<file path="config.mk">
export PLATFORM = ihp-sg13g2
export DESIGN_NAME = hazard_ctrl
export DESIGN_NICKNAME = d
export VERILOG_FILES = /design/src/rtl/hazard_ctrl_pkg.sv /design/src/rtl/hazard_ctrl_sat_counter.sv /design/src/rtl/hazard_ctrl.sv
export SDC_FILE = /design/constraint.sdc
export NUM_CORES = 1
export LEC_CHECK = 0
export ABC_AREA = 0
export BUFFER_PORTS_ARGS = -buffer_cell sg13g2_buf_2
export CAP_MARGIN = 20
export CORE_UTILIZATION = 54
export CTS_BUF_LIST = sg13g2_buf_4 sg13g2_buf_8
export DETAILED_ROUTE_END_ITERATION = 12
export PLACE_DENSITY = 0.84
export SKIP_CTS_REPAIR_TIMING = 1
export SLEW_MARGIN = 20
export SYNTH_ARGS = -nofsm -noshare
export SYNTH_HDL_FRONTEND = slang
export SYNTH_HIERARCHICAL = 1
export SYNTH_SLANG_ARGS = --single-unit
</file>
<file path="constraint.sdc">
create_clock -name clk -period 2.4 [get_ports clk]
set_input_delay 0.12 -clock clk [delete_from_list [all_inputs] [get_ports clk]]
set_output_delay 0.12 -clock clk [all_outputs]
set_load 0.01 [all_outputs]
</file>
<file path="src/rtl/hazard_ctrl_pkg.sv">
// Shared types for the pipeline hazard controller: RV32I opcode encodings,
// the held-response FSM state and the source-register usage helpers.
package hazardctrl;

  typedef enum logic [6:0] {
    op_lui   = 7'b0110111,
    op_auipc = 7'b0010111,
    op_jal   = 7'b1101111,
    op_jalr  = 7'b1100111,
    op_br    = 7'b1100011,
    op_load  = 7'b0000011,
    op_store = 7'b0100011,
    op_imm   = 7'b0010011,
    op_reg   = 7'b0110011,
    op_csr   = 7'b1110011
  } rv32i_opcode;

  // WAIT_I: D-cache data is parked in dbuf, still waiting on the I-cache.
  // WAIT_D: I-cache data is parked in ibuf, still waiting on the D-cache.
  typedef enum logic [1:0] {
    ST_RUN    = 2'd0,
    ST_WAIT_I = 2'd1,
    ST_WAIT_D = 2'd2
  } hc_state_e;

  function automatic logic uses_rs1(input rv32i_opcode op);
    return op inside {op_reg, op_imm, op_load, op_store, op_br, op_jalr};
  endfunction

  function automatic logic uses_rs2(input rv32i_opcode op);
    return op inside {op_reg, op_store, op_br};
  endfunction

endpackage

</file>
<file path="src/rtl/hazard_ctrl_sat_counter.sv">
// Saturating up-counter used for the hazard performance counters.
module sat_counter #(
  parameter int CNT_W = 32
) (
  input  logic             clk,
  input  logic             rst,
  input  logic             inc,
  output logic [CNT_W-1:0] count
);

  localparam logic [CNT_W-1:0] ONE = {{(CNT_W-1){1'b0}}, 1'b1};

  always_ff @(posedge clk or posedge rst) begin
    if (rst) begin
      count <= '0;
    end else if (inc && (count != '1)) begin
      count <= count + ONE;
    end
  end

endmodule

</file>
<file path="src/rtl/hazard_ctrl.sv">
// Pipeline hazard controller: load-use bubbles, branch flushes and cache-miss
// stalls, with buffering of a response that arrives while the other side stalls.
module hazard_ctrl
  import hazardctrl::*;
#(
  parameter int CNT_W = 32
) (
  input  logic             clk,
  input  logic             rst,
  input  logic [4:0]       fd_rs1,
  input  logic [4:0]       fd_rs2,
  input  rv32i_opcode      fd_opcode,
  input  logic             fd_valid,
  input  logic [4:0]       de_rd,
  input  rv32i_opcode      de_opcode,
  input  logic             de_valid,
  input  logic             br_taken,
  input  logic             imem_read,
  input  logic             imem_resp,
  input  logic [31:0]      imem_rdata,
  input  logic             dmem_req,
  input  logic             dmem_resp,
  input  logic [31:0]      dmem_rdata,
  output logic             imem_read_out,
  output logic             dmem_req_out,
  output logic [31:0]      instr_out,
  output logic [31:0]      dmem_rdata_out,
  output logic             pc_load,
  output logic             fd_load,
  output logic             de_load,
  output logic             em_load,
  output logic             mw_load,
  output logic             fd_flush,
  output logic             de_bubble,
  output logic [CNT_W-1:0] stall_cnt,
  output logic [CNT_W-1:0] bubble_cnt,
  output logic [CNT_W-1:0] flush_cnt,
  output hc_state_e        dbg_state
);

  hc_state_e   r_state;
  logic [31:0] r_ibuf;
  logic [31:0] r_dbuf;

  logic w_i_held;
  logic w_d_held;
  logic w_i_pend;
  logic w_d_pend;
  logic w_mem_stall;
  logic w_load_use;
  logic w_hit_rs1;
  logic w_hit_rs2;
  logic w_stall_inc;
  logic w_bubble_inc;
  logic w_flush_inc;

  // Both flags can never be set together: a second response ends the stall.
  assign w_i_held = (r_state == ST_WAIT_D);
  assign w_d_held = (r_state == ST_WAIT_I);

  assign w_i_pend    = imem_read & ~w_i_held & ~imem_resp;
  assign w_d_pend    = dmem_req  & ~w_d_held & ~dmem_resp;
  assign w_mem_stall = w_i_pend | w_d_pend;

  assign w_hit_rs1  = uses_rs1(fd_opcode) && (fd_rs1 == de_rd);
  assign w_hit_rs2  = uses_rs2(fd_opcode) && (fd_rs2 == de_rd);
  assign w_load_use = de_valid && (de_opcode == op_load) && (de_rd != 5'd0) &&
                      fd_valid && (w_hit_rs1 || w_hit_rs2);

  assign imem_read_out  = imem_read & ~w_i_held;
  assign dmem_req_out   = dmem_req  & ~w_d_held;
  assign instr_out      = w_i_held ? r_ibuf : imem_rdata;
  assign dmem_rdata_out = w_d_held ? r_dbuf : dmem_rdata;
  assign dbg_state      = r_state;

  always_ff @(posedge clk or posedge rst) begin
    if (rst) begin
      r_state <= ST_RUN;
      r_ibuf  <= '0;
      r_dbuf  <= '0;
    end else begin
      if (w_mem_stall && imem_resp) r_ibuf <= imem_rdata;
      if (w_mem_stall && dmem_resp) r_dbuf <= dmem_rdata;
      case (r_state)
        ST_RUN: begin
          if (!w_mem_stall)   r_state <= ST_RUN;
          else if (imem_resp) r_state <= ST_WAIT_D;
          else if (dmem_resp) r_state <= ST_WAIT_I;
        end
        ST_WAIT_I: if (!w_mem_stall) r_state <= ST_RUN;
        ST_WAIT_D: if (!w_mem_stall) r_state <= ST_RUN;
        default:   r_state <= ST_RUN;
      endcase
    end
  end

  // Latch control, in priority order: reset, memory stall, branch, load-use.
  always_comb begin
    pc_load   = 1'b1;
    fd_load   = 1'b1;
    de_load   = 1'b1;
    em_load   = 1'b1;
    mw_load   = 1'b1;
    fd_flush  = 1'b0;
    de_bubble = 1'b0;
    if (rst) begin
      {pc_load, fd_load, de_load, em_load, mw_load} = 5'b00000;
      fd_flush  = 1'b1;
      de_bubble = 1'b1;
    end else if (w_mem_stall) begin
      {pc_load, fd_load, de_load, em_load, mw_load} = 5'b00000;
    end else if (br_taken) begin
      fd_flush  = 1'b1;
      de_bubble = 1'b1;
    end else if (w_load_use) begin
      pc_load   = 1'b0;
      fd_load   = 1'b0;
      de_bubble = 1'b1;
    end
  end

  assign w_stall_inc  = w_mem_stall;
  assign w_flush_inc  = ~w_mem_stall & br_taken;
  assign w_bubble_inc = ~w_mem_stall & ~br_taken & w_load_use;

  sat_counter #(.CNT_W(CNT_W)) u_stall_cnt (
    .clk   (clk),
    .rst   (rst),
    .inc   (w_stall_inc),
    .count (stall_cnt)
  );

  sat_counter #(.CNT_W(CNT_W)) u_bubble_cnt (
    .clk   (clk),
    .rst   (rst),
    .inc   (w_bubble_inc),
    .count (bubble_cnt)
  );

  sat_counter #(.CNT_W(CNT_W)) u_flush_cnt (
    .clk   (clk),
    .rst   (rst),
    .inc   (w_flush_inc),
    .count (flush_cnt)
  );

endmodule

</file>
==> impl.org, run 1 <==
** Run status
- The flow ran to the end, but the final reports show violations.
- The final reports fail on fanout limit.

** Clock network
- Root cell of the clock tree :: sg13g2_buf_8
- Clock latency on the worst-skew pair, taken at its later pin, is approximately 300 ps.
- Clock Sinks :: 162
- The H-tree generated during clock tree synthesis spans 5 levels.
- Clock transition time at the flip-flop clock pins of the worst setup and hold paths :: about 20 ps
- Number of clock buffers inserted by TritonCTS :: slightly below 50
- In this run the deepest clock path goes through 3 buffers.
- CTS tree :: built

** Drt
- First drt pass iteration count :: 6
- After detailed routing, the average wire length per cell comes to 28.7 um.
- The detailed router placed 6600 vias in this run.
- Via density per instance :: approximately 6.0
- In this run the remaining antenna-violating nets after routing total 0.
- First DRT Iteration DRCs :: roughly 360
- After detailed routing, the number of remaining DRC violations is 0.
- For this block, the routed nets add up to roughly 32000 um of wire.

** STA
- Hold is met by 21.9 ps.
- After layout, the minimum clock period comes to between 2000 and 2500 ps.
- Highest attainable clock frequency :: 496 MHz
- Setup repair after global routing missed its margin :: no
- For the final routed database, the setup TNS stands at 0 ps.
- Skew final :: ~6.3 ps
- The final critical path takes up around 84% of the cycle.
- Slew at the pin closest to its max-slew limit :: 365 ps
- Number of endpoints with negative hold slack in the final report :: 0
- Max-fanout violation count :: 1
- Slew Viols, Final :: 0
- Setup violators final :: 0
- Max transition margin :: between 80% and 90%
- Across all setup checks in the final design, the least slack found is about 390 ps.

** Hold path
- Startpoint of the tightest hold check path :: dmem_resp
- In this run the worst hold path is classified as primary input to flop.
- The worst hold path was traced through 3 stages.
- For hold timing, the worst endpoint is dbg_state[0]$_DFFE_PP0P_.

** Finish
- Post-route core utilization :: 69.4%
- Post-synthesis to final-layout area growth :: 25.0%
- Summing all multi-input logic gate instances after layout gives 0.00644 mm^2.
- Cell area after layout :: ~0.019 mm^2
- Count of inserted antenna diode cells :: 0
- Fill cells in the final layout number 1193.
- Most frequent cells in the layout :: sg13g2_buf_2, sg13g2_dfrbpq_1, sg13g2_mux2_1, sg13g2_nand2_1, sg13g2_buf_1
- After the flow finishes, the layout carries non-filler instances totaling around 1100.
- Commonest non-fill, non-tap cell in the layout :: sg13g2_buf_2
- Reg area :: 0.00794 mm^2
- Fraction of layout cells with a size suffix above 1 :: between 30% and 40%
- After the last flow step, the layout net total stands at around 1200.

** Critical path
- By instance count, the cell type seen most on the critical path is sg13g2_nand2_1.
- In this run the critical register-to-register path is captured at u_bubble_cnt/count[20]$_DFFE_PP0P_.
- The setup check on the worst reg-to-reg path leaves a slack of between 300 and 400 ps.
- At the worst endpoint, the arrival time is about 2200 ps.
- In this design, the stage delay of the slowest critical-path cell is 240 ps.
- Delay-heaviest family, CP :: simple AND/OR/NAND/NOR gates
- Reg-to-reg critical path startpoint :: dbg_state[0]$_DFFE_PP0P_
- Ordered cell list for the critical path :: nand2b_1, nand2_1, a21oi_1, inv_1, and2_1, nand4_1, nor2_2, nand2_1, buf_2, nor4_1, xor2_1
- Data on the critical path is required at its endpoint by 2570 ps.
- Nature of the critical path endpoint :: flop
- The worst register-to-register path has a depth of 11.
- By startpoint and endpoint, the worst setup path is classified as flop to flop.
- Critical Path Start Type :: flop
- Maximum fanout encountered on the critical timing path :: 8
- The largest individual stage delay along the critical path comes from the cell sg13g2_nand2b_1.
- Critical path buffer and inverter count :: 2

** Power and ir drop
- Standby leakage power :: about 660 nW
- VDD sags by at most roughly 0.0038 V.
- Dividing total power by cell area gives a power density of 378 mW/mm^2.
- Overall power consumption after layout is estimated at about 7 mW.

** Yosys
- After synthesis, the mean cell area works out to 20.0 um^2.
- The Yosys step of the flow raised 6 warnings.
- For this run, the register share of the synthesized area comes to 53.0%.
- Yosys cell types :: 29
- The cell count after synthesis came out at about 750.
- The cell area that synthesis handed to floorplanning was 0.0150 mm^2.
- Synthesis inferred 162 register bits.
- Number of nets produced by synthesis :: 850

** Floorplanning
- The die covers 0.0406 mm^2.
- The flow inserted 0 tap cells.
- Row cnt :: 43
- Die Span X :: approximately 200 um
- Floorplan Core Area :: between 0.02 and 0.03 mm^2
- During I/O placement, the number of pins put on the boundary was 273.
- The die is a little over 200 um tall.
- Initial standard-cell utilization of the core :: a little under three fifths

** Global route
- The via count of the first global-routing pass is 7081.
- Global-route wire length before repair :: between 40000 and 50000 um
- Global routing finished with a remaining overflow of 0.
- The initial antenna violation count came to 0.
- Entering global routing, the biggest net connects 17 pins.
- Total global routing track utilization :: between 10% and 20%

** Place
- In this run the cell area measured after placement is about 0.017 mm^2.
- The wire-length estimate of the detail-placed layout is around 25000 um.
- Before CTS, the worst setup slack after placement is 330 ps.
- Buffers placed on the I/O ports in this run total 272.
- GP Congestion :: ~0.52
- Cell total after placement :: between 1000 and 1500

** Flow run
- Max Cap Violations :: 0
[sequential cells by signal (all words and copies together), names as in the netlist]
register            count
dbg_state               2
r_dbuf                 32
r_ibuf                 32
u_bubble_cnt/count     32
u_flush_cnt/count      32
u_stall_cnt/count      32
[worst max path at each step]
| stage | from | endpoint | slack (ps) | cells after the start |
|---|---|---|---|---|
| 3_3_place_gp | fd_opcode[3] | u_bubble_cnt/count[20]$_DFFE_PP0P_ | 390 | 12 |
| 2_1_floorplan | dbg_state[1]$_DFFE_PP0P_ | u_flush_cnt/count[27]$_DFFE_PP0P_ | 610 | 10 |
| 3_5_place_dp | fd_opcode[3] | u_bubble_cnt/count[20]$_DFFE_PP0P_ | 330 | 12 |
| 5_1_grt | dbg_state[1]$_DFFE_PP0P_ | u_flush_cnt/count[20]$_DFFE_PP0P_ | 150 | 10 |
| 6_report | dbg_state[0]$_DFFE_PP0P_ | u_bubble_cnt/count[20]$_DFFE_PP0P_ | 390 | 11 |
| 4_1_cts | dbg_state[1]$_DFFE_PP0P_ | u_bubble_cnt/count[20]$_DFFE_PP0P_ | 380 | 11 |
[report_power, final]
part / internal [mW] / switching [mW] / total, mW
clock: 1.49 / 0.775 / 2.27
sequential: 3.99 / 0.145 / 4.14
combinational: 0.375 / 0.307 / 0.682
[synthesized netlist by cell type]
cell / count / area, um^2
sg13g2_a21oi_1: 28 / 254
sg13g2_and4_1: 4 / 58.1
sg13g2_nor4_2: 7 / 152
sg13g2_nor2_2: 3 / 32.7
sg13g2_buf_4: 1 / 14.5
sg13g2_nor2b_1: 6 / 54.4
sg13g2_o21ai_1: 4 / 36.3
sg13g2_or2_1: 8 / 72.6
sg13g2_a22oi_1: 1 / 10.8
sg13g2_xor2_1: 46 / 668
sg13g2_buf_8: 5 / 118
sg13g2_nand2_1: 50 / 363
sg13g2_nor4_1: 30 / 327
sg13g2_nor3_2: 4 / 65.3
sg13g2_nor3_1: 36 / 327
sg13g2_and2_1: 15 / 136
sg13g2_nand4_1: 22 / 240
sg13g2_inv_1: 35 / 191
sg13g2_nor2_1: 45 / 327
sg13g2_buf_16: 3 / 136
sg13g2_xnor2_1: 27 / 392
sg13g2_nand3_1: 40 / 363
sg13g2_nand2b_1: 9 / 81.6
sg13g2_buf_1: 9 / 65.3
sg13g2_dfrbpq_1: 162 / 7940
sg13g2_a21o_1: 4 / 50.8
sg13g2_or4_2: 3 / 49.0
sg13g2_mux2_1: 131 / 2380
sg13g2_buf_2: 10 / 90.7
[layout make-up]
cell class              instances  area share (%)
flip-flops and latches        162            42.3
multi-input cells             523            34.3
repair buffers                334            16.1
clock buffers                  49            6.17
inverters                      35            1.02
clock inverters                 2          0.0581
[logic make-up after synthesis]
logic type	Yosys count	share of synthesized area (%)
muxes	131	15.9
and+or+nand+nor	282	17.7
xor gates and xnor gates	73	7.07
AOI/OAI and AO/OA	37	2.35
buffers and inverters	63	4.10
DFF	162	53.0
[routing by layer]
metal	track usage, %	part of all wire (%)	routed length, um
Metal5	0	0.022	7
Metal2	24.6	53	16700
Metal4	0	0.93	295
Metal3	16.6	46	14700
[tightest hold or removal path: cells and delay by family]
kind / cells / cell delay (ps)
buffers and inverters: 1 / 70
AND/OR/NAND/NOR: 2 / 90
No activity file was read; power rests on OpenSTA's default activity.
==> run 2, diff against run 1 <==
ABC_AREA = 1   (was 0)
CORE_UTILIZATION = 55   (was 54)
clock period = 2.06 ns   (was 2.4 ns; I/O delays follow)
==> run 2 against run 1 <==
Compared with the run above: flip-flop and latch count stayed put; non-clock buffer count is 146 higher; register-to-register slack got worse by 330 ps; worst hold slack worse by 25 ps; wire length increased by 37%; sequential share of layout area down 6.1 points; core utilization rose by 4.7 points; the flow finishes with violations (hold timing, fanout limit); global-route usage up 1.0 points; maximum frequency grew 0.72%; via count is 50% higher; sequential power grew 16%; clock power rose by 19%.
==> impl.org, run 2 <==
** Yosys
- By count the netlist is led by sg13g2_nand2_1, sg13g2_dfrbpq_1, sg13g2_inv_1, sg13g2_nand3_1, sg13g2_o21ai_1.
- Share of synthesized area occupied by flip-flops and latches :: between 40% and 50%
- Most instantiated library cell after synthesis :: sg13g2_nand2_1
- Syn Std Cell Area :: about 0.017 mm^2
- Counting every net in the synthesized netlist gives ~1300.
- Summing the areas of all and, or, nand and nor instances in the mapped netlist gives between 20% and 30% of the synthesized area.
- Largest cells by area after synthesis :: sg13g2_dfrbpq_1, sg13g2_nand2_1, sg13g2_nand3_1
- Multiplexer share of the synthesized area :: 0%
- Complex-gate fraction of the synthesized area :: ~8.3%
- The most used flip-flop cell after synthesis is sg13g2_dfrbpq_1.
- Of all cell types, the one taking the most synthesized area is sg13g2_dfrbpq_1.
- Gate Count Post-Synth :: roughly 1200
- Xor/xnor cell area share of the yosys netlist :: 6.87%
- After synthesis, the largest family of logic cells by area is simple AND/OR/NAND/NOR gates.
- Number of warnings issued by yosys :: 6
- Synthesis instantiated 26 different standard cells from the library.
- In this run the mean area of a mapped cell was between 10 and 15 um^2.
- Counting flops and latches in the post-synthesis netlist gives about 160.
- After synthesis, the largest area contributor takes up 47.5% of total cell area.

** STA
- The number of hold-slack violations in the final timing report came to 1.
- Highest attainable clock frequency :: 500 MHz
- The max-slew violation total from the final report was 0.
- The max-fanout violation count is 1.
- Minimum hold slack :: -3.50 ps
- For the pin with the worst max-slew slack, the measured transition is roughly 370 ps.
- Setup violators final :: 0
- Max transition margin :: between 80% and 90%
- For the final database, setup skew stands at 6.35 ps.
- For the finished layout, the period the worst path requires is 2000 ps.
- Setup repair after global routing missed its margin :: yes
- The final critical path takes up a little over nine tenths of the cycle.

** Clock network
- The tree is rooted in a sg13g2_buf_8.
- Clock Sinks :: 162
- Clock-pin slew was measured on the worst setup and hold paths at roughly 30 ps.
- Depth of the CTS H-tree :: 5
- The number of clock buffers added by TritonCTS is approximately 50.
- The later pin in the worst-skew pair is clocked with a latency of approximately 300 ps.
- CTS tree :: built
- The longest clock path from root to sink contains 3 buffers.

** Floorplanning
- Well Taps :: 0
- The die covers around 0.044 mm^2.
- Floorplan Core Area :: 0.0296 mm^2
- Die Span X :: about 210 um
- Die H :: roughly 210 um
- The floorplan has 45 rows.
- The initial utilization of the core area, before any placement, comes to between 50% and 60%.
- IO Pins :: 273

** Drt
- The detailed router finished its first iteration with 677 violations.
- Residual DRC :: 0
- Final wirelength :: around 43000 um
- Detail-routed net length per standard cell :: between 20 and 30 um
- Number of antenna-violating nets in the routed design :: 0
- Via density per instance :: 6.01
- The pre-antenna-repair detailed-routing pass consisted of 5 iterations.
- Via total after detailed routing :: about 9900

** Finish
- Count of inserted antenna diode cells :: 0
- Cell area after layout :: 0.0219 mm^2
- The final layout contains around 1800 nets.
- Fraction of layout cells with a size suffix above 1 :: a little under a quarter
- Commonest non-fill, non-tap cell in the layout :: sg13g2_nand2_1
- Compared with the post-synthesis result, the final layout area differs by 31.2%.
- The library cells used most frequently in the layout, excluding fill and tap cells, are sg13g2_nand2_1, sg13g2_buf_2, sg13g2_dfrbpq_1, sg13g2_inv_1, sg13g2_buf_1.

** Critical path
- At the worst endpoint, the required time is 2240 ps.
- Critical Path Start Type :: flop
- Crit Path Class :: flop to flop
- The worst setup path is captured at a flop.
- Data on the critical path arrives at its endpoint at 2190 ps.
- Maximum fanout encountered on the critical timing path :: 7
- The setup check on the worst reg-to-reg path leaves a slack of around 60 ps.
- Reg2Reg Depth :: 14
- Among all stages on the critical path, the largest delay is contributed by sg13g2_nand4_1.
- Ordered cell list for the critical path :: nand2_2, nor3_2, nand4_1, nor3_2, nand4_1, nor3_1, nand4_1, nor3_2, nand4_1, buf_1, nand2_2, buf_8, nand2_1, nand2_1
- Highest cell delay on the worst timing path :: ~200 ps
- Most used cell, CP :: sg13g2_nand4_1

** Global route
- Entering global routing, the biggest net connects 17 pins.
- Global routing finished with a remaining overflow of 0.
- The via count of the first global-routing pass came to 8745.
- Number of antenna violations at the first check in global routing :: 0
- Total global routing track utilization :: 11.1%
- The first global-routing pass estimated between 50000 and 60000 um of wire.

** Place
- Summing all placed instances gives a cell area of between 0.015 and 0.02 mm^2.
- After legalization and detailed placement, the total HPWL measured 30000 um.
- In this run the tool buffered the top-level ports with ~270 buffer cells.
- GP Congestion :: a little over 0.6

** Flow run
- Max-cap violations in this run came to 0.

** Run status
- Violated checks :: hold timing, fanout limit
- Outcome :: finished, violations left

** Power and ir drop
- Total Power Consumption :: approximately 8.6 mW
- Part of the total power dissipated in combinational logic :: roughly an eighth
- Standby leakage power :: around 660 nW
- Per report_power, the clock group accounts for between 30% and 40% of the total.
- In this run the power spent charging and discharging nets is ~1.7 mW.
- Int Power :: 6.87 mW
- Switching share of power :: between 10% and 20%
- P per Cell Area :: slightly below 400 mW/mm^2
- Peak supply drop :: around 0.01 V
- Sequential Power Share :: a little under three fifths

** Hold path
- Type of the tightest min-delay check :: primary input to flop
- WHS Path Cells :: 3
run 2: cell count changes after synthesis, sizes merged, moves of 15 or more:
cell and delta:
xnor2 +27, nor2b +15, o21ai +89, buf +33, a21oi +31, mux2 -131
nor2 +25, nand3 +60, inv +93, nor4 -37, nand2 +283, xor2 -21
run 2: per-layer routing:
layer   global-route usage, %  routed length [um]  share of wire [%]  up-vias
Metal5                      0                  36              0.083        -
Metal3                   16.9               17200                 40      536
Metal1                      -                   -                  -     4838
Metal4                  0.522                3630                8.4       10
Metal2                   28.5               22600                 52     4513
run 2: final timing paths:
path / from / to
setup / recovery: u_bubble_cnt/count[0]$_DFFE_PP0P_ / u_bubble_cnt/count[28]$_DFFE_PP0P_
hold / removal: dmem_rdata[15] / r_dbuf[15]$_DFFE_PP0P_
setup reg to reg: u_bubble_cnt/count[0]$_DFFE_PP0P_ / u_bubble_cnt/count[28]$_DFFE_PP0P_
hold reg to reg: r_dbuf[18]$_DFFE_PP0P_ / r_dbuf[18]$_DFFE_PP0P_
max in group asynchronous: rst / u_flush_cnt/count[19]$_DFFE_PP0P_
min in group asynchronous: rst / u_bubble_cnt/count[31]$_DFFE_PP0P_
run 2: kinds of logic after synthesis:
logic type / Yosys count
buffers and inverters: 189
AOI/OAI and AO/OA: 152
DFF: 162
xor gates and xnor gates: 79
and+or+nand+nor: 596
run 2: cell type report:
class / instances / area [um^2]
sequential: 162 / 7940
fill: 1210 / 7660
multi-input combinational: 827 / 7460
timing repair buffer: 480 / 4630
clock buffer: 49 / 1160
inverter: 128 / 700
clock inverter: 2 / 10.9
run 2: power groups by stage:
| stage | clock network (mW) | registers, mW | logic (mW) |
|---|---|---|---|
| after global placement | 0 | 4.82 | 0.905 |
| after CTS | 2.70 | 4.80 | 0.945 |
| final | 2.70 | 4.80 | 1.06 |
| after floorplan | 0 | 4.82 | 0.513 |
| after detailed placement | 0 | 4.82 | 0.942 |
| after global routing | 2.84 | 4.82 | 1.15 |
run 2: stage by stage:
stage | setup WS, ps | hold slack (ps) | std cells | TNS [ps] | utilization, %
final | 59.6 | -3.50 | 1648 | 0 | 74.1
after CTS | 1.01 | -47.8 | 1572 | 0 | 69.9
after global routing | -90.4 | -14.3 | 1648 | -2280 | 74.1
after global placement | 172 | 277 | 1521 | 0 | 65.9
after detailed placement | 30.9 | 279 | 1521 | 0 | 65.9
after floorplan | 66.9 | 202 | 1178 | 0 | -
run 2: critical path, delay by kind of cell, from the launching register on:
family                 cells  cell delay (ps)
DFF                        1              190
buffers and inverters      2              230
and+or+nand+nor           12             1470
